==> src/rtl/led_sched_pkg.sv <==
// Shared types for the LED count scheduler: FSM state encoding and the
// reset position of the round-robin pointer.
package led_sched_pkg;

    localparam int STATE_W = 2;

    typedef enum logic [STATE_W-1:0] {
        S_IDLE = 2'd0,
        S_RUN  = 2'd1,
        S_HOLD = 2'd2
    } state_t;

    // The pointer resets to NUM_REQ - LAST_RST_BACKOFF, i.e. the highest index,
    // so the search that starts at last+1 lands on requester 0 first.
    localparam int LAST_RST_BACKOFF = 1;

    function automatic int last_reset_value(input int num_req);
        return num_req - LAST_RST_BACKOFF;
    endfunction

endpackage

==> src/rtl/tick_gen.sv <==
// Divided tick source: counts 0..DIV-1 and flags the last count.
// clr restarts the count so a fresh run sees a full DIV-cycle first tick.
module tick_gen #(
    parameter int DIV = 4
) (
    input  logic clk,
    input  logic rst_btn,
    input  logic clr,
    output logic tick
);

    localparam int CNT_W = (DIV > 2) ? $clog2(DIV) : 1;

    logic [CNT_W-1:0] cnt_reg;
    logic [CNT_W-1:0] cnt_next;

    assign tick = (cnt_reg == CNT_W'(DIV - 1));

    always_comb begin
        if (clr || tick) begin
            cnt_next = '0;
        end else begin
            cnt_next = cnt_reg + 1'b1;
        end
    end

    always_ff @(posedge clk or negedge rst_btn) begin
        if (!rst_btn) begin
            cnt_reg <= '0;
        end else begin
            cnt_reg <= cnt_next;
        end
    end

endmodule

==> src/rtl/led_count_scheduler.sv <==
// Round-robin owner of one shared LED up-counter across NUM_REQ requesters.
// Define LED_SCHED_HOLD_EN to display the final count for HOLD_TICKS ticks.
module led_count_scheduler
    import led_sched_pkg::*;
#(
    parameter  int NUM_REQ    = 3,
    parameter  int LED_W      = 4,
    parameter  int CLK_HZ     = 12_000_000,
    parameter  int TICK_HZ    = 4,
    parameter  int HOLD_TICKS = 2,
    localparam int ID_W       = (NUM_REQ > 1) ? $clog2(NUM_REQ) : 1
) (
    input  logic                     clk,
    input  logic                     rst_btn,
    input  logic [NUM_REQ-1:0]       req,
    input  logic                     abort,
    input  logic [NUM_REQ*LED_W-1:0] limit,
    output logic [LED_W-1:0]         led,
    output logic                     busy,
    output logic [ID_W-1:0]          grant_id,
    output logic [NUM_REQ-1:0]       done,
    output logic [NUM_REQ-1:0]       pending
);

    localparam int              DIV      = CLK_HZ / TICK_HZ;
    localparam logic [ID_W-1:0] LAST_RST = ID_W'(last_reset_value(NUM_REQ));

    if (DIV < 2 || NUM_REQ < 2 || NUM_REQ > 8 || HOLD_TICKS < 1) begin : g_param_check
        $error("led_count_scheduler: illegal parameter combination");
    end

    state_t             state_reg, state_next;
    logic [LED_W-1:0]   led_reg, led_next;
    logic [LED_W-1:0]   lim_reg, lim_next;
    logic               busy_reg, busy_next;
    logic [ID_W-1:0]    grant_reg, grant_next;
    logic [ID_W-1:0]    last_reg, last_next;
    logic [NUM_REQ-1:0] done_reg, done_next;
    logic [NUM_REQ-1:0] pending_reg, pending_next;
    logic [NUM_REQ-1:0] grant_clear;
    logic               tick;
    logic               tick_clr;
    logic               at_limit;
    logic               sel_found;
    logic [ID_W-1:0]    sel_id;
    logic [LED_W-1:0]   lim_arr [NUM_REQ];

`ifdef LED_SCHED_HOLD_EN
    localparam int HOLD_W = (HOLD_TICKS > 1) ? $clog2(HOLD_TICKS) : 1;

    logic [HOLD_W-1:0] hold_reg, hold_next;
    logic              hold_last;

    assign hold_last = (hold_reg == HOLD_W'(HOLD_TICKS - 1));
`endif

    for (genvar gi = 0; gi < NUM_REQ; gi++) begin : g_limit
        assign lim_arr[gi] = limit[gi*LED_W +: LED_W];
    end

    tick_gen #(
        .DIV     (DIV)
    ) u_tick_gen (
        .clk     (clk),
        .rst_btn (rst_btn),
        .clr     (tick_clr),
        .tick    (tick)
    );

    assign at_limit = (led_reg == lim_reg);

    // First pending bit at or after last+1, wrapping modulo NUM_REQ.
    always_comb begin
        int idx;
        idx       = 0;
        sel_found = 1'b0;
        sel_id    = '0;
        for (int k = 1; k <= NUM_REQ; k++) begin
            idx = (int'(last_reg) + k) % NUM_REQ;
            if (!sel_found && pending_reg[ID_W'(idx)]) begin
                sel_found = 1'b1;
                sel_id    = ID_W'(idx);
            end
        end
    end

    // A new req always wins over the grant clearing the same bit.
    assign pending_next = (pending_reg & ~grant_clear) | req;

    always_ff @(posedge clk or negedge rst_btn) begin
        if (!rst_btn) begin
            state_reg <= S_IDLE;
        end else begin
            state_reg <= state_next;
        end
    end

    always_comb begin
        state_next = state_reg;
        case (state_reg)
            S_IDLE: begin
                if (sel_found) begin
                    state_next = S_RUN;
                end
            end
            S_RUN: begin
                if (abort) begin
                    state_next = S_IDLE;
                end else if (tick && at_limit) begin
`ifdef LED_SCHED_HOLD_EN
                    state_next = S_HOLD;
`else
                    state_next = S_IDLE;
`endif
                end
            end
`ifdef LED_SCHED_HOLD_EN
            S_HOLD: begin
                if (abort || (tick && hold_last)) begin
                    state_next = S_IDLE;
                end
            end
`endif
            default: state_next = S_IDLE;
        endcase
    end

    always_comb begin
        led_next    = led_reg;
        lim_next    = lim_reg;
        busy_next   = busy_reg;
        grant_next  = grant_reg;
        last_next   = last_reg;
        done_next   = '0;
        grant_clear = '0;
        tick_clr    = 1'b0;
`ifdef LED_SCHED_HOLD_EN
        hold_next   = hold_reg;
`endif
        case (state_reg)
            S_IDLE: begin
                if (sel_found) begin
                    grant_next  = sel_id;
                    last_next   = sel_id;
                    lim_next    = lim_arr[sel_id];
                    grant_clear = NUM_REQ'(1) << sel_id;
                    led_next    = '0;
                    busy_next   = 1'b1;
                    tick_clr    = 1'b1;
                end
            end
            S_RUN: begin
                if (abort) begin
                    led_next  = '0;
                    busy_next = 1'b0;
                end else if (tick) begin
                    if (at_limit) begin
                        done_next = NUM_REQ'(1) << grant_reg;
`ifdef LED_SCHED_HOLD_EN
                        hold_next = '0;
`else
                        led_next  = '0;
                        busy_next = 1'b0;
`endif
                    end else begin
                        led_next = led_reg + 1'b1;
                    end
                end
            end
`ifdef LED_SCHED_HOLD_EN
            S_HOLD: begin
                if (abort || (tick && hold_last)) begin
                    led_next  = '0;
                    busy_next = 1'b0;
                end else if (tick) begin
                    hold_next = hold_reg + 1'b1;
                end
            end
`endif
            default: begin
                led_next  = '0;
                busy_next = 1'b0;
            end
        endcase
    end

    always_ff @(posedge clk or negedge rst_btn) begin
        if (!rst_btn) begin
            led_reg     <= '0;
            lim_reg     <= '0;
            busy_reg    <= 1'b0;
            grant_reg   <= '0;
            last_reg    <= LAST_RST;
            done_reg    <= '0;
            pending_reg <= '0;
`ifdef LED_SCHED_HOLD_EN
            hold_reg    <= '0;
`endif
        end else begin
            led_reg     <= led_next;
            lim_reg     <= lim_next;
            busy_reg    <= busy_next;
            grant_reg   <= grant_next;
            last_reg    <= last_next;
            done_reg    <= done_next;
            pending_reg <= pending_next;
`ifdef LED_SCHED_HOLD_EN
            hold_reg    <= hold_next;
`endif
        end
    end

    assign led      = led_reg;
    assign busy     = busy_reg;
    assign grant_id = grant_reg;
    assign done     = done_reg;
    assign pending  = pending_reg;

endmodule

==> config.mk <==
export PLATFORM = ihp-sg13g2
export DESIGN_NAME = led_count_scheduler
export DESIGN_NICKNAME = d
export VERILOG_FILES = /design/src/rtl/led_sched_pkg.sv /design/src/rtl/tick_gen.sv /design/src/rtl/led_count_scheduler.sv
export SDC_FILE = /design/constraint.sdc
export NUM_CORES = 1
export LEC_CHECK = 0
export BUFFER_PORTS_ARGS = -buffer_cell sg13g2_buf_2
export CAP_MARGIN = 30
export CORE_MARGIN = 20
export CORE_UTILIZATION = 35
export CTS_CLUSTER_DIAMETER = 50
export CTS_CLUSTER_SIZE = 4
export DETAILED_ROUTE_END_ITERATION = 7
export GPL_TIMING_DRIVEN = 1
export SYNTH_ARGS = -nofsm -noshare
export SYNTH_HDL_FRONTEND = slang
export SYNTH_SLANG_ARGS = --single-unit
export TNS_END_PERCENT = 50
==> constraint.sdc <==
create_clock -name clk -period 1.6 [get_ports clk]
set_input_delay 0.08 -clock clk [delete_from_list [all_inputs] [get_ports clk]]
set_output_delay 0.08 -clock clk [all_outputs]
set_load 0.05 [all_outputs]
* After elaboration in Yosys (flattened, before gate mapping)
Index checks and enable logic that the tools add are counted.
** Word-level totals
- Word-level logic and storage cells :: 86
- Output and inout bits :: 13
- Bits in registers :: 43
- Input port bits :: 18
** Cells by class
- Bitwise operators :: 4
- Div/mod/pow operators :: 3
- Mux-type cells :: 41
- Shift operators :: 2
- Order comparisons :: 4
- $add $sub $neg :: 5
- Reduce and logical (&&, ||, !) cells :: 11
- Equal/unequal tests :: 7
** Operators with widths (count)
- remainder unit 32 x 3 -> 32 bit (second input constant) :: 3
- two-way mux 4 bit :: 6
- adder 22 x 1 -> 22 bit (second input constant) :: 1
- equality test 22 bit (second input constant) :: 1
- two-way mux 22 bit :: 1
- two-way mux 3 bit :: 6
- two-way mux 1 bit :: 15
- < comparator 2 x 4 -> 1 bit (second input constant) :: 3
- two-way mux 2 bit :: 6
- inequality test 3 bit (second input constant) :: 3
- binary-select mux 4 bit (select 2 bit) :: 1
- one-hot mux 4 bit (2 select lines) :: 1
- adder 2 x 2 -> 3 bit (second input constant) :: 2
- binary-select mux 1 bit (select 2 bit) :: 3
- AND reduction 2 bit :: 3
- << shifter 1 x 2 -> 3 bit (first input constant) :: 2
- adder 4 x 1 -> 4 bit (second input constant) :: 1
- equality test 4 bit :: 1
- one-hot mux 2 bit (2 select lines) :: 1
- adder 2 x 1 -> 3 bit (second input constant) :: 1
- AND 3 bit :: 1
- >= comparator 3 bit (second input constant) :: 1
- logical AND 1 bit :: 3
- inverter 2 -> 3 bit :: 1
- other kinds (9) :: 10

* Depth between registers and ports, before layout
Gate-level depths: netlist of the first run.
- Depth after elaboration :: 18
- Mapped depth :: 7
- Depth with buffers taken out :: 6

* Hierarchy
A second synthesis of the first run with hierarchy kept.
** Unflattened totals
- Cells, all modules :: 224
- Area, all modules :: 3817.5 um^2
** Modules (own cells, without submodules)
- tick_gen :: instances 1, area an instance 2106.5 um^2, cells an instance 120, sequential area each 1077.8 um^2
- led_count_scheduler :: instances 1, area an instance 1710.9 um^2, cells an instance 104, sequential area each 881.8 um^2

* Least setup slack after synthesis of the first run
Ideal clock, no wire load.
- Kind :: register to register
- From :: reg u_tick_gen.cnt_reg[1]
- To :: reg u_tick_gen.cnt_reg[18]
- Clock period less this slack :: 1346 ps
- Library setup time :: 121 ps
- Arrival :: 1225 ps
- Setup slack :: 254 ps
- Data required time :: 1479 ps
- Path buffers :: 1
- Stages on the path, launching flop included :: 8
- Cell sequence :: dfrbpq_1 and4_1 buf_4 nand4_1 nor4_2 nand3_1 xor2_1 nor2_2
** On the way
- Word-level cells in the longest chain between the ends :: 3
- Elaborated cells between the ends (all ways) :: 4
- Those cells by class :: 1 x add/sub; 1 x eq/ne; 1 x mux; 1 x reduce/logical
** Ends and longest elaborated chain
- from (decl) :: line tick_gen.sv:14 : logic [CNT_W-1:0] cnt_reg;
- from (signal assigned) :: line tick_gen.sv:31 : cnt_reg <= cnt_next;
- branches (longest 2 deep; another with adder 22 x 1 -> 22 bit)
- two-way mux 22 bit (*) :: line tick_gen.sv:20 : if (clr || tick) begin
- via u_tick_gen.cnt_next[18] :: line tick_gen.sv:15 : logic [CNT_W-1:0] cnt_next;
Mark *: on every way through the listed nets, which the timed path passes.
A chain may end at the register's enable or synchronous reset.

* Final worst setup path of the first run
- From :: reg u_tick_gen.cnt_reg[0]
- To :: reg u_tick_gen.cnt_reg[19]
The elaborated chain is that of the path after synthesis.

==> results by group, run 1 <==
Global route
  – Vias in the first global route: 1592
  – Total global-route track usage: 0.0423
  – Grt ovf: 0
  – Antenna violations before repair: 0
  – Largest net degree at the start of global routing: 9
  – Global-route wire length before repair: 9.66 mm

Critical path
  – R2R Path End: u_tick_gen.cnt_reg[19]
  – Crit Path Class: register to register
  – FF-to-FF Start: u_tick_gen.cnt_reg[0]
  – Critical path startpoint category: register
  – Flop2flop setup slack: 180 ps
  – Crit path DAT: 1520 ps
  – Worst Setup SP: u_tick_gen.cnt_reg[0]
  – WP data required: 1710 ps
  – Worst Reg-to-Reg Cells: 6
  – CP Capture Type: register
  – Critical Path Fanout Max: 6

Cells and area
  – Post-layout instance area: 0.00411 mm2
  – # fillers: 647
  – Share of cells above drive strength 1: 0.169
  – Antenna cells: 0
  – Register area: 0.00196 mm2
  – Final nets: 280
  – Layout area overhead: 11.6%
  – Number of flip-flops in the largest register: 22
  – Final core utilization: 0.409
  – Area of the multi-input gates: 0.00160 mm2

Detailed routing
  – Post-route ant nets: 0
  – WL per Instance: 22.6 um
  – Drt drc: 0
  – DRT Wirelength: 5.87 mm
  – Metal4 WL: 49 um
  – Via count: 1533
  – Drt first pass iters: 6
  – Initial DRC count: 110
  – Wire length on Metal3: 2.47 mm
  – Metal2 Wirelength: 3.35 mm
  – Vias/cell: 5.90

Pwr
  – P per Cell Area: 672 mW/mm2
  – Max VDD drop: 4860 uV
  – Power share of the clock group: 0.147
  – Seq pwr share: 0.605
  – Net Sw Power: 0.724 mW
  – Sw frac: 0.262
  – Leakage: 382 nW
  – Combinational share of power: 0.248
  – Pint: 2.04 mW

Logic synthesis
  – Synth area leaders: dfrbpq_1, nor2_1, xnor2_1, xor2_1, nand2_1
  – Avg Cell Area, Syn: 16.9 um2
  – Syn. warnings: 1
  – Net Count, Synth: 236
  – Register area share after synthesis: 0.532
  – Cell Area, Synth: 0.00368 mm2
  – Top cell type by total area after synthesis: dfrbpq_1
  – Number of synthesized register bits: 40
  – Synth Instances: 218
  – Post-synth top area share: 0.532
  – Netlist cell types: 25

Timing
  – Fin Hold WS: 16.0 ps
  – Max Freq: 706 MHz
  – Relative slew slack: 0.907
  – Final setup TNS: 0 ps
  – Unrepaired setup endpoints after global routing: false
  – Setup ws final: 185 ps
  – Fin crit period: 1420 ps
  – Worst-margin pin slew: 232 ps
  – Pins over their fanout limit: 0
  – Final worst-path cycle share: 0.885
  – Skew final: 3.83 ps
  – Setup Viol. Count Final: 0
  – Pins Over Slew Limit: 0
  – Final number of hold-violating endpoints: 0

Die
  – Die H: 143 um
  – Die Width: 143 um
  – Initial core utilization: 0.366
  – DIE AREA: 0.0203 mm2
  – Top-Level Pins: 31
  – # rows: 26
  – Well-tap cell count: 0
  – Core box area: 0.0100 mm2

Clocking
  – CTS Sinks: 40
  – Clock-pin slew on the worst setup and hold paths: 40 ps
  – Worst skew pair latency: 220 ps
  – H-Tree Depth: 3
  – CTS root buf: buf_4
  – CTS tree: built
  – Total CTS buffers: 9
  – Max Buffers Root-to-Sink: 2

Min path
  – Hold_sp: req[0]
  – Worst hold path class: input port to register
  – Hold Path End: pending[0]
  – Hold depth: 2

Place
  – RePlAce Congestion: 0.476
  – Buffers on Ports: 30
  – DP Area: 0.00396 mm2
  – Dpl hpwl: 4.60 mm
  – Place WS: 195 ps

Status
  – Outcome: complete, no violations

Run
  – Max cap viols: 0
power groups by stage:
stage | logic, mW | registers, mW | clock network, mW
6_report | 0.685 | 1.67 | 0.407
3_5_place_dp | 0.691 | 1.69 | 0
4_1_cts | 0.697 | 1.67 | 0.423
3_3_place_gp | 0.687 | 1.68 | 0
2_1_floorplan | 0.442 | 1.74 | 0
5_1_grt | 0.769 | 1.69 | 0.451
through the flow:
step           instances  total power [mW]
2_1_floorplan        218              2.18
3_3_place_gp         250              2.37
3_5_place_dp         250              2.38
4_1_cts              259              2.79
5_1_grt              260              2.91
6_report             260              2.76
layout make-up:
| type | instances | share of cell area |
|---|---|---|
| sequential | 40 | 0.477 |
| clock buffer | 9 | 0.0318 |
| inverter | 11 | 0.0146 |
| timing repair buffer | 41 | 0.0883 |
| multi-input combinational | 159 | 0.389 |
cell usage in the layout (no fill, tap or decap):
master         count
a21o_1             7
nor4_2             1
buf_4              9
dlygate4sd3_1      1
nor2b_1            7
a21oi_1            3
buf_2             31
dfrbpq_1          40
nand4_1            9
nand3_1            7
inv_1             11
and2_1             7
nand2b_1           3
nor2_1            38
nand2_1           16
xnor2_1           18
and3_1             1
nor3_1             7
or2_1              2
buf_1              9
a22oi_1            5
nor4_1             5
o21ai_1            6
and4_1             2
nor2_2             3
xor2_1            10
or3_1              2
what timing repair did:
item                                   in CTS  in global routing
setup buffers                               0                  0
endpoints found under the hold margin       0                  1
resized for setup                           0                  0
hold buffers                                0                  1
critical path: stages, from the launching register on:
cell and delay [ps]:
dfrbpq_1 230, and4_1 240, nand4_1 240, nor4_2 260, nand3_1 150, xor2_1 130
nor2_2 50
worst max path at each step:
| stage | endpoint | cells after the start | slack, ps |
|---|---|---|---|
| after floorplan | u_tick_gen.cnt_reg[18] | 7 | 250 |
| after global placement | u_tick_gen.cnt_reg[21] | 6 | 260 |
| after detailed placement | u_tick_gen.cnt_reg[19] | 6 | 200 |
| after CTS | u_tick_gen.cnt_reg[19] | 6 | 170 |
| after global routing | u_tick_gen.cnt_reg[19] | 6 | 30 |
| final | u_tick_gen.cnt_reg[19] | 6 | 180 |
cell families (layout without fill, tap and decap cells):
kind of cell    Yosys count  in the layout  share of synthesized area
buf+inv                  19             61                     0.0340
flops                    40             40                      0.532
simple gates            110            110                      0.262
xor+xnor                 28             28                      0.110
compound gates           21             21                     0.0611
layer usage:
| layer | vias up | global-route usage | share of wire |
|---|---|---|---|
| Metal2 | 667 | 0.112 | 0.57 |
| Metal1 | 848 | - | - |
| Metal4 | 0 | 0 | 0.0084 |
| Metal5 | - | 0 | 0 |
| Metal3 | 18 | 0.0631 | 0.42 |
synth_stat cells:
cell,n
dfrbpq_1,40
or2_1,2
buf_1,7
o21ai_1,6
nand2_1,16
nor4_1,5
a21oi_1,3
xnor2_1,18
and4_1,2
nor2_2,3
xor2_1,10
nor2b_1,7
nor4_2,1
nand4_1,9
nand3_1,7
nor3_1,7
buf_4,1
and3_1,1
nand2b_1,3
and2_1,7
inv_1,11
a22oi_1,5
or3_1,2
a21o_1,7
nor2_1,38
No activity file was read; power rests on OpenSTA's default activity.
==> run 2, diff against run 1 <==
--- a/config.mk
+++ b/config.mk
@@ -7,12 +7,16 @@
 export LEC_CHECK = 0
 export BUFFER_PORTS_ARGS = -buffer_cell sg13g2_buf_2
 export CAP_MARGIN = 30
+export CELL_PAD_IN_SITES_DETAIL_PLACEMENT = 0
+export CELL_PAD_IN_SITES_GLOBAL_PLACEMENT = 2
 export CORE_MARGIN = 20
 export CORE_UTILIZATION = 35
+export CTS_BUF_LIST = sg13g2_buf_8
 export CTS_CLUSTER_DIAMETER = 50
 export CTS_CLUSTER_SIZE = 4
 export DETAILED_ROUTE_END_ITERATION = 7
 export GPL_TIMING_DRIVEN = 1
+export PLACE_DENSITY_LB_ADDON = 0.1
 export SYNTH_ARGS = -nofsm -noshare
 export SYNTH_HDL_FRONTEND = slang
 export SYNTH_SLANG_ARGS = --single-unit
==> results by group, run 2 (same netlist as run 1, synthesis figures left out) <==
Min path
  – Hold depth: 2 (unchanged)
  – Hold_sp: req[0] (unchanged)
  – Worst hold path class: input port to register (unchanged)
  – Hold Path End: pending[0] (unchanged)

Critical path
  – Worst Setup SP: u_tick_gen.cnt_reg[0] (unchanged)
  – CP Capture Type: register (unchanged)
  – Flop2flop setup slack: 230 ps (was 180 ps)
  – FF-to-FF Start: u_tick_gen.cnt_reg[0] (unchanged)
  – Max incr delay on CP: 240 ps (was 260 ps)
  – Critical path startpoint category: register (unchanged)
  – Crit Path Class: register to register (unchanged)
  – CP bufs+invs: 0 (unchanged)
  – Crit path DAT: 1430 ps (was 1520 ps)
  – WP data required: 1650 ps (was 1710 ps)
  – Critical Path Fanout Max: 6 (unchanged)
  – Worst Reg-to-Reg Cells: 6 (unchanged)
  – R2R Path End: u_tick_gen.cnt_reg[19] (unchanged)
  – Crit path max-delay family: simple AND/OR/NAND/NOR gates (unchanged)
  – CP max-delay cell: and4_1 (was nor4_2)
  – Cell-by-cell trace of the critical path: and4_1 -> nand4_1 -> nor4_2 -> nand3_1 -> xor2_1 -> nor2_2 (unchanged)

Timing
  – Pins Over Slew Limit: 0 (unchanged)
  – Final worst-path cycle share: 0.859 (was 0.885)
  – Relative slew slack: 0.902 (was 0.907)
  – Setup Viol. Count Final: 0 (unchanged)
  – Worst-margin pin slew: 245 ps (was 232 ps)
  – Final number of hold-violating endpoints: 0 (unchanged)
  – Skew final: 2.44 ps (was 3.83 ps)
  – Unrepaired setup endpoints after global routing: false (unchanged)
  – Final setup TNS: 0 ps (unchanged)
  – Fin crit period: 1370 ps (was 1420 ps)
  – Pins over their fanout limit: 0 (unchanged)
  – Max Freq: 727 MHz (was 706 MHz)

Cells and area
  – Share of cells above drive strength 1: 0.165 (was 0.169)
  – Non-filler cells, final: 261 (was 260)
  – Antenna cells: 0 (unchanged)
  – Final core utilization: 0.417 (was 0.409)
  – Commonest non-fill, non-tap cells in the layout: dfrbpq_1, nor2_1, buf_2 (unchanged)
  – # fillers: 630 (was 647)
  – Post-layout instance area: 0.00419 mm2 (was 0.00411 mm2)
  – Layout area overhead: 13.8% (was 11.6%)
  – Final nets: 281 (was 280)
  – Commonest non-fill, non-tap cell in the layout: dfrbpq_1 (unchanged)
  – Number of flip-flops in the largest register: 22 (unchanged)
  – Register area: 0.00196 mm2 (unchanged)
  – Area of the multi-input gates: 0.00160 mm2 (unchanged)

Clocking
  – Worst skew pair latency: 170 ps (was 220 ps)
  – Clock-pin slew on the worst setup and hold paths: 30 ps (was 40 ps)
  – Max Buffers Root-to-Sink: 2 (unchanged)
  – H-Tree Depth: 3 (unchanged)
  – CTS root buf: buf_8 (was buf_4)
  – CTS tree: built (unchanged)
  – Cts repair resizes: 0 (unchanged)
  – Cts hold-fix bufs: 0 (unchanged)
  – Total CTS buffers: 9 (unchanged)
  – Setup bufs post-CTS: 0 (unchanged)
  – CTS Sinks: 40 (unchanged)

Die
  – Initial core utilization: 0.366 (unchanged)
  – DIE AREA: 0.0203 mm2 (unchanged)
  – Die H: 143 um (unchanged)
  – Die Width: 143 um (unchanged)
  – Well-tap cell count: 0 (unchanged)
  – # rows: 26 (unchanged)
  – Core box area: 0.0100 mm2 (unchanged)
  – Top-Level Pins: 31 (unchanged)

Place
  – Buffers on Ports: 30 (unchanged)
  – DP Area: 0.00398 mm2 (was 0.00396 mm2)
  – RePlAce Congestion: 0.478 (was 0.476)
  – # placed instances: 252 (was 250)
  – Dpl hpwl: 4.77 mm (was 4.60 mm)

Run
  – Max cap viols: 0 (unchanged)

Detailed routing
  – DRT Wirelength: 6.28 mm (was 5.87 mm)
  – Initial DRC count: 81 (was 110)
  – Vias/cell: 5.98 (was 5.90)
  – Post-route ant nets: 0 (unchanged)
  – Drt first pass iters: 6 (unchanged)
  – WL per Instance: 24.1 um (was 22.6 um)
  – Drt drc: 0 (unchanged)
  – Via count: 1560 (was 1533)

Pwr
  – Sw frac: 0.260 (was 0.262)
  – Combinational share of power: 0.227 (was 0.248)
  – Overall Power: 3.04 mW (was 2.76 mW)
  – Net Sw Power: 0.789 mW (was 0.724 mW)
  – Max VDD drop: 4820 uV (was 4860 uV)
  – Pint: 2.25 mW (was 2.04 mW)
  – Seq pwr share: 0.552 (was 0.605)
  – P per Cell Area: 725 mW/mm2 (was 672 mW/mm2)
  – Power share of the clock group: 0.221 (was 0.147)
  – Leakage: 384 nW (was 382 nW)

Global route
  – Largest net degree at the start of global routing: 9 (unchanged)
  – Global-route wire length before repair: 10.0 mm (was 9.66 mm)
  – Vias in the first global route: 1657 (was 1592)
  – Grt ovf: 0 (unchanged)
  – Total global-route track usage: 0.0454 (was 0.0423)
  – Antenna violations before repair: 0 (unchanged)

Status
  – Outcome: complete, no violations (unchanged)
run 2: changes by cell type in the layout (fill, tap and decap cells not counted):
cell,before,now
buf_1,9,12
buf_2,31,30
dlygate4sd3_1,1,0
buf_8,0,9
buf_4,9,0
run 2: metrics by stage:
| step | setup slack, ps | hold slack [ps] |
|---|---|---|
| CTS | 202 | 60.2 |
| detailed placement | 214 | 244 |
| finish | 225 | 68.0 |
| global route | 70.9 | 59.7 |
| global placement | 243 | 242 |
| floorplan | 254 | 177 |
run 2: how the worst max path moves through the flow:
stage,endpoint,depth (start not counted),slack [ps]
5_1_grt,u_tick_gen.cnt_reg[21],6,70
2_1_floorplan,u_tick_gen.cnt_reg[18],7,250
4_1_cts,u_tick_gen.cnt_reg[19],6,200
3_5_place_dp,u_tick_gen.cnt_reg[19],6,210
6_report,u_tick_gen.cnt_reg[19],6,230
3_3_place_gp,u_tick_gen.cnt_reg[16],6,240
run 2: metal layers:
| layer | GRT usage | wire length (um) | up-vias |
|---|---|---|---|
| Metal1 | - | - | 848 |
| Metal2 | 0.106 | 3180 | 700 |
| Metal3 | 0.0790 | 3070 | 12 |
| Metal4 | 0 | 31 | 0 |
| Metal5 | 0 | 0 | - |
run 2: area by class of cell:
class / count / share of cell area
inverter: 11 / 0.0143
sequential: 40 / 0.468
timing repair buffer: 42 / 0.0858
multi-input combinational: 159 / 0.381
clock buffer: 9 / 0.0507
run 2: power by group through the flow:
stage	logic, mW	registers [mW]	clock network [mW]
2_1_floorplan	0.442	1.74	0
3_3_place_gp	0.714	1.68	0
3_5_place_dp	0.700	1.69	0
4_1_cts	0.705	1.68	0.685
5_1_grt	0.771	1.69	0.723
6_report	0.690	1.67	0.671
